## config.mk

```make
export PLATFORM = ihp-sg13g2
export DESIGN_NAME = cdb_arbiter
export DESIGN_NICKNAME = d
export VERILOG_FILES = /design/src/rtl/cdb_arbiter.sv
export SDC_FILE = /design/constraint.sdc
export NUM_CORES = 1
export LEC_CHECK = 0
export BUFFER_PORTS_ARGS = -buffer_cell sg13g2_buf_2
export CAP_MARGIN = 10
export CORE_MARGIN = 30
export CORE_UTILIZATION = 55
export CTS_CLUSTER_DIAMETER = 50
export DETAILED_ROUTE_END_ITERATION = 16
export PLACE_DENSITY = 0.82
export SLEW_MARGIN = 20
export SYNTH_ARGS = -nofsm -noshare
export SYNTH_HDL_FRONTEND = slang
export SYNTH_SLANG_ARGS = --single-unit
export TNS_END_PERCENT = 10
```

## constraint.sdc

```tcl
create_clock -name clock -period 2.04 [get_ports clock]
set_clock_uncertainty 0.1 [all_clocks]
set_input_delay 0.102 -clock clock [delete_from_list [all_inputs] [get_ports clock]]
set_output_delay 0.102 -clock clock [all_outputs]
set_load 0.01 [all_outputs]
```

## src/rtl/cdb_arbiter.sv

```systemverilog
// Completion-side arbiter: per-FU result queues drained round-robin onto a
// registered common data bus broadcast, with per-FU backpressure.
module cdb_arbiter #(
  parameter int NUM_FU = 3,
  parameter int DEPTH  = 2,
  parameter int TAG_W  = 5,
  localparam int ID_W  = (NUM_FU > 1) ? $clog2(NUM_FU) : 1
) (
  input  logic                    clock,
  input  logic                    reset,
  input  logic                    flush,
  input  logic [NUM_FU-1:0]       fu_valid,
  input  logic [NUM_FU*32-1:0]    fu_value,
  input  logic [NUM_FU*TAG_W-1:0] fu_tag,
  output logic [NUM_FU-1:0]       fu_ready,
  output logic                    cdb_valid,
  output logic [31:0]             cdb_value,
  output logic [TAG_W-1:0]        cdb_tag,
  output logic [ID_W-1:0]         cdb_fu_id
);

  localparam int PTR_W = (DEPTH > 1) ? $clog2(DEPTH) : 1;
  localparam int CNT_W = $clog2(DEPTH + 1);

  logic [PTR_W-1:0] head_q  [NUM_FU];
  logic [PTR_W-1:0] head_d  [NUM_FU];
  logic [PTR_W-1:0] tail_q  [NUM_FU];
  logic [PTR_W-1:0] tail_d  [NUM_FU];
  logic [CNT_W-1:0] count_q [NUM_FU];
  logic [CNT_W-1:0] count_d [NUM_FU];

  logic [31:0]      valMem_q [NUM_FU][DEPTH];
  logic [TAG_W-1:0] tagMem_q [NUM_FU][DEPTH];

  logic [ID_W-1:0]   rrPtr_q;
  logic [ID_W-1:0]   rrPtr_d;
  logic [NUM_FU-1:0] req;
  logic [NUM_FU-1:0] reqRot;
  logic [NUM_FU-1:0] enqEn;
  logic [NUM_FU-1:0] deqEn;
  logic              grantValid;
  logic [ID_W-1:0]   grantId;
  int                winnerSum;

  function automatic logic [PTR_W-1:0] ptrInc(input logic [PTR_W-1:0] p);
    return (p == PTR_W'(DEPTH - 1)) ? '0 : p + 1'b1;
  endfunction

  always_comb begin
    for (int i = 0; i < NUM_FU; i++) begin
      req[i]      = (count_q[i] != '0);
      fu_ready[i] = (count_q[i] < CNT_W'(DEPTH));
      enqEn[i]    = fu_valid[i] && fu_ready[i] && !flush;
    end
  end

  // Rotate requests so bit 0 is the FU at rrPtr_q; the first set bit wins.
  always_comb begin
    reqRot     = NUM_FU'({req, req} >> rrPtr_q);
    grantValid = 1'b0;
    grantId    = '0;
    winnerSum  = 0;
    for (int k = 0; k < NUM_FU; k++) begin
      if (!grantValid && reqRot[k]) begin
        grantValid = !flush;
        winnerSum  = int'(rrPtr_q) + k;
        if (winnerSum >= NUM_FU) winnerSum = winnerSum - NUM_FU;
        grantId    = ID_W'(winnerSum);
      end
    end
  end

  always_comb begin
    for (int i = 0; i < NUM_FU; i++) begin
      deqEn[i]   = grantValid && (grantId == ID_W'(i));
      head_d[i]  = head_q[i];
      tail_d[i]  = tail_q[i];
      count_d[i] = count_q[i];
      if (flush) begin
        head_d[i]  = '0;
        tail_d[i]  = '0;
        count_d[i] = '0;
      end else begin
        if (enqEn[i]) tail_d[i] = ptrInc(tail_q[i]);
        if (deqEn[i]) head_d[i] = ptrInc(head_q[i]);
        if (enqEn[i] && !deqEn[i]) count_d[i] = count_q[i] + 1'b1;
        else if (!enqEn[i] && deqEn[i]) count_d[i] = count_q[i] - 1'b1;
      end
    end
    rrPtr_d = rrPtr_q;
    if (flush) rrPtr_d = '0;
    else if (grantValid) rrPtr_d = (grantId == ID_W'(NUM_FU - 1)) ? '0 : grantId + 1'b1;
  end

  always_ff @(posedge clock or negedge reset) begin
    if (!reset) begin
      for (int i = 0; i < NUM_FU; i++) begin
        head_q[i]  <= '0;
        tail_q[i]  <= '0;
        count_q[i] <= '0;
      end
      rrPtr_q <= '0;
    end else begin
      for (int i = 0; i < NUM_FU; i++) begin
        head_q[i]  <= head_d[i];
        tail_q[i]  <= tail_d[i];
        count_q[i] <= count_d[i];
      end
      rrPtr_q <= rrPtr_d;
    end
  end

  // Payload storage needs no reset; occupancy is tracked by count_q alone.
  always_ff @(posedge clock) begin
    for (int i = 0; i < NUM_FU; i++) begin
      if (enqEn[i]) begin
        valMem_q[i][tail_q[i]] <= fu_value[32*i +: 32];
        tagMem_q[i][tail_q[i]] <= fu_tag[TAG_W*i +: TAG_W];
      end
    end
  end

  // Broadcast data holds its last value when nothing is granted.
  always_ff @(posedge clock or negedge reset) begin
    if (!reset) begin
      cdb_valid <= 1'b0;
      cdb_value <= '0;
      cdb_tag   <= '0;
      cdb_fu_id <= '0;
    end else if (grantValid) begin
      cdb_valid <= 1'b1;
      cdb_value <= valMem_q[grantId][head_q[grantId]];
      cdb_tag   <= tagMem_q[grantId][head_q[grantId]];
      cdb_fu_id <= grantId;
    end else begin
      cdb_valid <= 1'b0;
    end
  end

endmodule

```

# After elaboration in Yosys (flattened, before gate mapping)
# Memories as Yosys holds them, arrays and structs flattened.
# Index checks and enable logic that the tools add are counted.
dict set report totals {
  register_bits 54
  ram_bits 222
  input_bits 117
  output_inout_bits 43
  elab_cells 169
  n_memories 2
}
dict set report op_classes {
  add_sub_neg 18
  n_lt_le_gt_ge 14
  n_eq_ne 2
  shifts 1
  mux 70
  bitwise_logic 5
  n_reduce_logical 43
}
# name depth width rd rd_ports_with_merged_regs wr line
set memory_table {}
lappend memory_table {valMem_q 3 64 1 0 3 32} ;# logic [31:0] valMem_q [NUM_FU][DEPTH];
lappend memory_table {tagMem_q 3 10 1 0 3 33} ;# logic [TAG_W-1:0] tagMem_q [NUM_FU][DEPTH];
# op n
set ops {}
lappend ops {{$mux 32} 6}
lappend ops {{$mux 64} 3}
lappend ops {{$demux 32 s1} 3}
lappend ops {{$mux 2} 18}
lappend ops {{$mux 10} 3}
lappend ops {{$mux 5} 6}
lappend ops {{$mux 1} 27}
lappend ops {{$logic_and 1x1->1} 20}
lappend ops {{$reduce_bool 2->1} 10}
lappend ops {{$demux 5 s1} 3}
lappend ops {{$ge 2x2->1 const B} 5}
lappend ops {{$logic_not 1->1} 9}
lappend ops {{$reduce_bool 3->1} 3}
lappend ops {{$add 2x1->2 const B} 4}
lappend ops {{$not 1->2} 4}
lappend ops {{$add 1x1->1 const B} 6}
lappend ops {{$ge 3x2->1 const B} 2}
lappend ops {{$lt 2x1->1 const B} 3}
lappend ops {{$lt 2x2->1 const B} 3}
lappend ops {{$shr 6x2->3} 1}
lappend ops {{$sub 2x1->2 const B} 3}
lappend ops {{$sub 2x2->2 const B} 3}
lappend ops {{$add 2x1->3 const B} 1}
lappend ops {{$add 2x2->3 const B} 1}
lappend ops {{other kinds (6)} 6}

# Longest topological paths before layout
# Gate-level depths: netlist of the first run.
dict set report depth {
  ltp_word 17
  depth_mapped 14
  ltp_nobuf 8
}

# Worst setup path after synthesis of the first run
# No wires, ideal clock.
dict set report synth_path {
  kind {reg-to-reg}
  startpoint {reg count_q[2] (netlist bit)}
  endpoint {reg cdb_tag[3]}
  setup_time_ns 0.126
  arrival_time_ns 1.493
  t_required_ns 1.814
  slack_ns 0.321
  stages_incl_launch_ff 14
  path_buffers 5
  period_less_slack_ns 1.719
  cell_sequence {dfrbpq_1 -> buf_16 -> or2_1 -> buf_8 -> o21ai_1 -> a221oi_1 -> buf_4 -> nand3b_1 -> nand3_1 -> buf_8 -> buf_16 -> mux2_1 -> a221oi_1 -> o21ai_1}
}
dict set report synth_between {
  elab_chain_cells 17
  word_cells_on_any_way 21
  cone_classes {shift (1); mux (12); bitwise (2); reduce/logical (5); memory (1)}
}
# element line
set synth_rtl {}
lappend synth_rtl {{from (decl)} 29} ;# logic [CNT_W-1:0] count_q [NUM_FU];
lappend synth_rtl {{from (signal, indexed assignment)} 107} ;# count_q[i] <= count_d[i];
lappend synth_rtl {{$reduce_bool 2->1 *} 51} ;# req[i] = (count_q[i] != '0);
lappend synth_rtl {{$shr 6x2->3 *} 59} ;# reqRot = NUM_FU'({req, req} >> rrPtr_q);
lappend synth_rtl {{$mux 1} 64} ;# if (!grantValid && reqRot[k]) begin
lappend synth_rtl {{$logic_not 1->1} 64}
lappend synth_rtl {{$logic_and 1x1->1} 64}
lappend synth_rtl {{$mux 1} 64}
lappend synth_rtl {{$logic_not 1->1} 64}
lappend synth_rtl {{$logic_and 1x1->1} 64}
lappend synth_rtl {{$mux 2} 64}
lappend synth_rtl {{$not 2->3 (implied by the code)} 133} ;# cdb_tag <= tagMem_q[grantId][head_q[grantId]];
lappend synth_rtl {{$bmux 1 s2} 133}
lappend synth_rtl {{$mux 1 (implied by the code) (2 in a row)} 133}
lappend synth_rtl {{$not 1->2 (implied by the code)} 133}
lappend synth_rtl {{$mux 5 (implied by the code) (3 in a row)} 133}
lappend synth_rtl {{to (signal assigned)} 133}
lappend synth_rtl {{to (decl)} 18} ;# output logic [TAG_W-1:0] cdb_tag,
# Mark *: on every way between the ends. The rest lies on a longest branch, timed or not. The select of a mux whose other input is x is not followed.
# A chain may end at the register's enable or synchronous reset.

# Final worst setup path of the first run
dict set report layout_path {
  startpoint {reg count_q[4] (netlist bit)}
  endpoint {reg cdb_value[3]}
}
dict set report layout_between {
  elab_chain_cells 17
  word_cells_on_any_way 21
  cone_classes {shift (1); mux (12); bitwise (2); reduce/logical (5); memory (1)}
}
# element line
set layout_rtl {}
lappend layout_rtl {{$reduce_bool 2->1 *} 51}
lappend layout_rtl {{$shr 6x2->3 *} 59}
lappend layout_rtl {{$mux 1} 64}
lappend layout_rtl {{$logic_not 1->1} 64}
lappend layout_rtl {{$logic_and 1x1->1} 64}
lappend layout_rtl {{$mux 1} 64}
lappend layout_rtl {{$logic_not 1->1} 64}
lappend layout_rtl {{$logic_and 1x1->1} 64}
lappend layout_rtl {{$mux 2} 64}
lappend layout_rtl {{$not 2->3 (implied by the code)} 132} ;# cdb_value <= valMem_q[grantId][head_q[grantId]];
lappend layout_rtl {{$bmux 1 s2} 132}
lappend layout_rtl {{$mux 1 (implied by the code) (2 in a row)} 132}
lappend layout_rtl {{$not 1->2 (implied by the code)} 132}
lappend layout_rtl {{$mux 32 (implied by the code) (3 in a row)} 132}
lappend layout_rtl {{to (signal assigned)} 132}
lappend layout_rtl {{to (decl)} 17} ;# output logic [31:0] cdb_value,
# Marks and branches as above.

==> metrics.csv, run 1 <==
stage,metric,value,unit
run_status,outcome,completed,
route,wirelength_metal2,25800,µm
floorplan,initial_core_util,56.1,%
route,vias,9324,
floorplan,ioPinCount,160,
critical_path,reg2regPathDepth,11,
synthesis,yosysSeqAreaShare,59.1,%
synthesis,synth_common_cells,"dfrbpq_1, mux2_1, o21ai_1, nand2_1, buf_1",
synthesis,synth.area.top_cells,"dfrbpq_1, mux2_1, mux4_1",
timing,layout_min_cycle_time,2.00,ns
critical_path,cp-end-kind,flop,
power,comb_power_share,20.9,%
grt,grt_max_degree,9,
cts,cts_tree,built,
timing,worst_slew_pin_slew,0.293,ns
critical_path,cp-start-kind,flop,
cts,cts_root_buf,buf_8,
grt,overflow,0,
synthesis,synth_area,22900,µm²
route,dr_wl_metal4,2840,µm
flow_run,cap_violations,0,
finish,utilization,75.1,%
finish,area_growth,33.8,%
route,final_antenna_net_count,0,
placed_design,dp_hpwl,37600,µm
critical_path,crit_chain,or2_2 > nand2_1 > a221oi_1 > nand3b_1 > nand3_1 > buf_1 > buf_8 > buf_1 > mux2_2 > o21ai_1 > o21ai_1,
timing,slew-limit-headroom,88.3,%
grt,grt_use_total,9.65,%
floorplan,rows,53,
timing,hold_viol,0,
cts,htreeDepth,3,
floorplan,nWellTaps,0,
placed_design,dp_cells,1361,
synthesis,synth.top_cell.area_share,59.1,%
finish,instances_no_fill,1563,
synthesis,synth-warning-count,3,
cts,clockBufferDepth,3,
route,drtIter0Drc,648,
grt,grt_pass1_wl,75600,µm
cts,cts.clk_slew.worst_paths,0.02,ns
timing,finalSetupViolCount,0,
timing,slew_viol_final,0,
finish,num_antenna_cells,0,
cts,cts_buffers,50,
power,clkPwrFrac,28.3,%
critical_path,crit_arrival,2.10,ns
synthesis,synthCells,939,
placed_design,dpl_cell_area,25900,µm²
critical_path,setup.worst_path.class,reg -> reg,
synthesis,avgSynthCellArea,24.4,µm²
critical_path,cp_max_fo,8,
floorplan,core,40800,µm²
power,p_leak,928,nW
synthesis,synth.distinct_cells,32,
route,wirelength,51800,µm
power,power_density,685,nW/µm²
power,vdd_ir_drop_max,0.0128,V
grt,grt_pass1_vias,9780,
placed_design,port_buffers,159,
timing,fmax,0.499,GHz
finish,fin_area,30600,µm²
route,drc_errors,0,
route,drt-wirelength-per-cell,33.1,µm
critical_path,crit_slowest_cell,a221oi_1,
finish,nets,1656,
critical_path,worstPathBufferInverterCount,3,
power,swShare,21.9,%
critical_path,cp-startpoint,count_q[4],
finish,final_layout_size_suffix_gt1_share,18.2,%
route,viasPerCell,5.97,
cts,insertion_delay,0.32,ns
critical_path,critPathCapture,cdb_value[3],
synthesis,synth_area_leader_cell,dfrbpq_1,
critical_path,cpLargestDelayFamily,simple AND/OR/NAND/NOR gates,
synthesis,ys_seq_elements,276,
floorplan,die_h,264,µm
synthesis,synth-main-ff-cell,dfrbpq_1,
power,seqPwrFrac,50.8,%
floorplan,dieArea,69700,µm²
timing,fin_setup_tns,0,ns
route,wl_metal3,23100,µm
placed_design,gp_congestion,0.519,
hold_path,hold_class,reg -> reg,
power,p_int,16.4,mW
floorplan,die_w,264,µm
grt,antenna_found_initial,0,
critical_path,r2r_start,count_q[4],
synthesis,yosysMostFrequentCell,dfrbpq_1,
route,firstDrtPassIters,5,
timing,fanout_violations,0,
cts,clkSinkCount,276,
power,switching_power,4.59,mW
timing,period_share,98.3,%
critical_path,cp.depth,11,
critical_path,reg2reg_to,cdb_value[3],
critical_path,worstPathRequired,2.14,ns
critical_path,cp_slowest_stage_delay,0.25,ns
critical_path,regToRegSetupSlack,0.04,ns
sequential cells by signal (all words and copies together), names as in the netlist, 3 cells and up:
signal and flops:
cdb_tag 5, tagMem_q 30, head_q 3, count_q 6, valMem_q 192, cdb_value 32
tail_q 3
through the flow:
step	setup WS, ns	hold slack [ns]	total power, mW
2_1_floorplan	0.321	0.0990	13.5
3_3_place_gp	0.0622	0.173	14.5
3_5_place_dp	0.00601	0.177	14.7
4_1_cts	-0.00644	0.178	20.8
5_1_grt	-0.0658	0.199	21.7
6_report	0.0352	0.184	21.0
tightest hold or removal path: stages (launching register included):
cell,delay (ns)
dfrbpq_1,0.18
nand2_1,0.04
o21ai_1,0.04
how the worst min path moves through the flow:
stage,cells after the start,from,slack [ns],end
after floorplan,0,reset,0.1,cdb_fu_id[0]
after global placement,2,cdb_value[31],0.17,cdb_value[31]
after detailed placement,2,cdb_value[28],0.18,cdb_value[28]
after CTS,6,flush,0.18,cdb_value[1]
after global routing,2,cdb_value[0],0.20,cdb_value[0]
final,2,cdb_value[0],0.18,cdb_value[0]
logic make-up (layout without fill, tap and decap cells):
logic type / count (synthesis) / after routing / share of synthesized area (%)
DFF: 276 / 276 / 59.1
other: 1 / 222 / 0.0317
AOI/OAI and AO/OA: 120 / 120 / 5.17
buffers and inverters: 89 / 492 / 4.65
and+or+nand+nor: 152 / 152 / 5.52
muxes: 293 / 293 / 25.0
xor gates and xnor gates: 8 / 8 / 0.507
per-layer routing:
layer | share of wire, % | global-route usage (%) | vias to the layer above
Metal4 | 5.5 | 0.609 | 6
Metal1 | - | - | 4631
Metal5 | 0.052 | 0 | -
Metal2 | 50 | 23.5 | 4329
Metal3 | 45 | 15.4 | 358
repair_timing:
item                                   in CTS  in global routing
setup buffers                               0                  9
endpoints found under the hold margin     234                  0
gates resized for setup                     1                 12
hold buffers                              117                  0
pin swaps                                   0                  5
setup endpoints to repair                   4                 38
area by class of cell:
cell class / count / area, µm²
clock buffers: 65 / 2620
clock inverters: 11 / 81.6
fillers: 1497 / 10200
inverters: 12 / 65.3
multi-input cells: 573 / 8300
flip-flops and latches: 276 / 13500
tie cells: 222 / 1610
repair buffers: 404 / 4400
power by group through the flow:
stage          registers [mW]  logic, mW  clock network, mW
2_1_floorplan            10.4       3.04                  0
3_3_place_gp             10.6       3.94                  0
3_5_place_dp             10.7       4.04                  0
4_1_cts                  10.6       4.26               5.93
5_1_grt                  10.8       4.72               6.15
6_report                 10.6       4.37               5.94
placed cells by master (no fill, tap or decap), types with 4 or more instances in the layout:
cell type / n
nor4_1: 13
dlygate4sd3_1: 117
xnor2_1: 7
a221oi_1: 6
dfrbpq_2: 4
nand2_1: 57
buf_16: 50
mux4_1: 20
mux2_1: 264
tiehi: 222
nor2_1: 29
buf_8: 18
nand3_1: 30
a21o_1: 5
a21oi_1: 25
o21ai_1: 60
inv_1: 17
a22oi_1: 24
mux2_2: 9
dfrbpq_1: 272
buf_1: 96
nor3_1: 7
buf_2: 185
(Power assumes the default switching activity.)
==> inputs of run 2 (changes only) <==
CTS_CLUSTER_DIAMETER = 30   (was 50)
RECOVER_POWER = 25   (was default)
SETUP_SLACK_MARGIN = 0.5   (was default)
==> metrics.csv, run 2 (synthesis gave the netlist of run 1 again) <==
stage,metric,value,unit,change
finish,most-common-layout-cells,"dfrbpq_1, mux2_1, tiehi",,
finish,utilization,82.4,%,+7.4 points
placed_design,port_buffers,159,,unchanged
critical_path,crit_arrival,2.19,ns,+0.09 ns
route,firstDrtPassIters,5,,unchanged
floorplan,core,40800,µm²,unchanged
finish,multiInputGateArea,8340,µm²,+0.42%
timing,fin_ws,-0.00238,ns,-0.0375 ns
power,p_leak,853,nW,-8.1%
critical_path,worstPathRequired,2.19,ns,+0.05 ns
power,p_total,26.1,mW,+24%
timing,finalSetupViolCount,1,,+1
floorplan,nWellTaps,0,,unchanged
route,drtIter0Drc,1019,,+57%
grt,grt_use_total,11.5,%,+1.8 points
cts,cts.clk_slew.worst_paths,0.02,ns,about the same
run_status,outcome,"complete, but fails checks",,
floorplan,dieArea,69700,µm²,unchanged
flow_run,cap_violations,0,,unchanged
cts,htreeDepth,4,,+1
finish,final_layout_size_suffix_gt1_share,20.8,%,+2.6 points
power,power_density,775,nW/µm²,+13%
route,vias,10800,,+16%
finish,final_common_cell,dfrbpq_1,,
grt,overflow,0,,unchanged
grt,antenna_found_initial,1,,+1
cts,insertion_delay,0.40,ns,+0.08 ns
run_status,violations,"fanout limit, setup timing",,
finish,nFillCells,1140,,-24%
grt,grt_max_degree,17,,+8
timing,layout_min_cycle_time,2.04,ns,+0.0375 ns
finish,largest_reg_flops,192,,unchanged
grt,grt_pass1_wl,88500,µm,+17%
grt,grt_pass1_vias,10700,,+9.2%
cts,cts_buffers,96,,+92%
route,drt-wirelength-per-cell,39.2,µm,+18%
critical_path,setup.worst_path.class,reg -> reg,,
floorplan,rows,53,,unchanged
power,vdd_ir_drop_max,0.0132,V,+3.0%
route,wirelength,65700,µm,+27%
cts,cts_root_buf,buf_8,,
timing,period_share,100,%,+1.8 points
critical_path,cp_max_fo,8,,unchanged
timing,rsz0062_at_grt,yes,,
route,viasPerCell,6.47,,+8.4%
floorplan,initial_core_util,56.1,%,unchanged
finish,num_antenna_cells,0,,unchanged
placed_design,dp_hpwl,38200,µm,+1.7%
timing,worst_slew_pin_slew,0.451,ns,+0.158 ns
floorplan,die_h,264,µm,unchanged
finish,seq_area,13500,µm²,about the same
timing,fanout_violations,1,,+1
cts,clockBufferDepth,3,,unchanged
route,final_antenna_net_count,0,,unchanged
cts,clkSinkCount,276,,unchanged
critical_path,cp-start-kind,flop,,
critical_path,cp-end-kind,flop,,
timing,fmax,0.490,GHz,-1.8%
route,drc_errors,0,,unchanged
critical_path,regToRegSetupSlack,-0.002,ns,-0.04 ns
finish,area_growth,46.9,%,
timing,hold_viol,0,,unchanged
floorplan,die_w,264,µm,unchanged
placed_design,gp_congestion,0.519,,about the same
floorplan,ioPinCount,160,,unchanged
timing,slew_viol_final,0,,unchanged
finish,nets,1735,,+4.8%
cts,cts_tree,built,,
hold_path,hold_class,in -> reg,,
timing,slew-limit-headroom,82.0,%,-6.3 points
==> run 2: changes by cell type in the layout (fill, tap and decap cells not counted), sizes merged <==
cell	before	now
buf	352	429
inv	23	58
==> run 2: where the power goes <==
group / internal (mW) / switching [mW] / total, mW
clock network: 7.38 / 2.72 / 10.1
registers: 9.90 / 0.893 / 10.8
logic: 2.72 / 2.44 / 5.17
==> run 2: layer usage <==
layer	vias to the layer above	track usage (%)	routed length (µm)
Metal4	25	1.60	7190
Metal5	-	0	143
Metal1	4840	-	-
Metal3	821	16.4	25300
Metal2	5147	29.6	33000
==> run 2: final timing paths <==
| path | from | endpoint | depth (start not counted) |
|---|---|---|---|
| worst max-delay path | rrPtr_q[0] | cdb_value[8] | 14 |
| worst min-delay path | flush | rrPtr_q[0] | 4 |
| worst max register to register | rrPtr_q[0] | cdb_value[8] | 14 |
| worst min register to register | cdb_value[28] | cdb_value[28] | 2 |
| max in group asynchronous | reset | cdb_value[12] | 4 |
| min in group asynchronous | reset | tail_q[0] | 2 |
==> run 2: worst max-delay path, cell delays in order (launching register included) <==
cell      delay (ns)
dfrbpq_2        0.21
buf_1           0.09
buf_1           0.10
a22oi_1         0.12
buf_1           0.11
a221oi_1        0.15
o21ai_1         0.08
nand3_1         0.06
buf_4           0.11
buf_16          0.09
buf_16          0.09
buf_16          0.07
mux2_1          0.16
o21ai_1         0.19
o21ai_1         0.14
==> run 2: area by class of cell <==
class                   instances  share of cell area (%)
clock buffers                 109                    13.9
clock inverters                46                   0.945
inverters                      12                   0.200
multi-input cells             573                    24.8
flip-flops and latches        276                    40.3
tie cells                     222                    4.79
repair buffers                437                    15.1
==> run 2: stage by stage <==
step	setup TNS, ns	std cells	hold slack [ns]	cell area, µm²	worst slack (ns)
2_1_floorplan	0	1160	0.0990	24500	0.345
3_3_place_gp	0	1358	0.175	25800	0.104
3_5_place_dp	-0.0745	1358	0.179	25800	-0.0215
4_1_cts	0	1660	0.0491	33400	0.243
5_1_grt	-0.0333	1675	0.0824	33600	-0.0300
6_report	-0.00238	1675	0.109	33600	-0.00238
==> run 2: what timing repair did <==
item,4_1_cts,5_1_grt
hold buffers,117,0
resized for setup,62,33
setup endpoints to repair,112,208
pin swaps,25,23
hold endpoints to repair,237,0
setup buffers,30,15
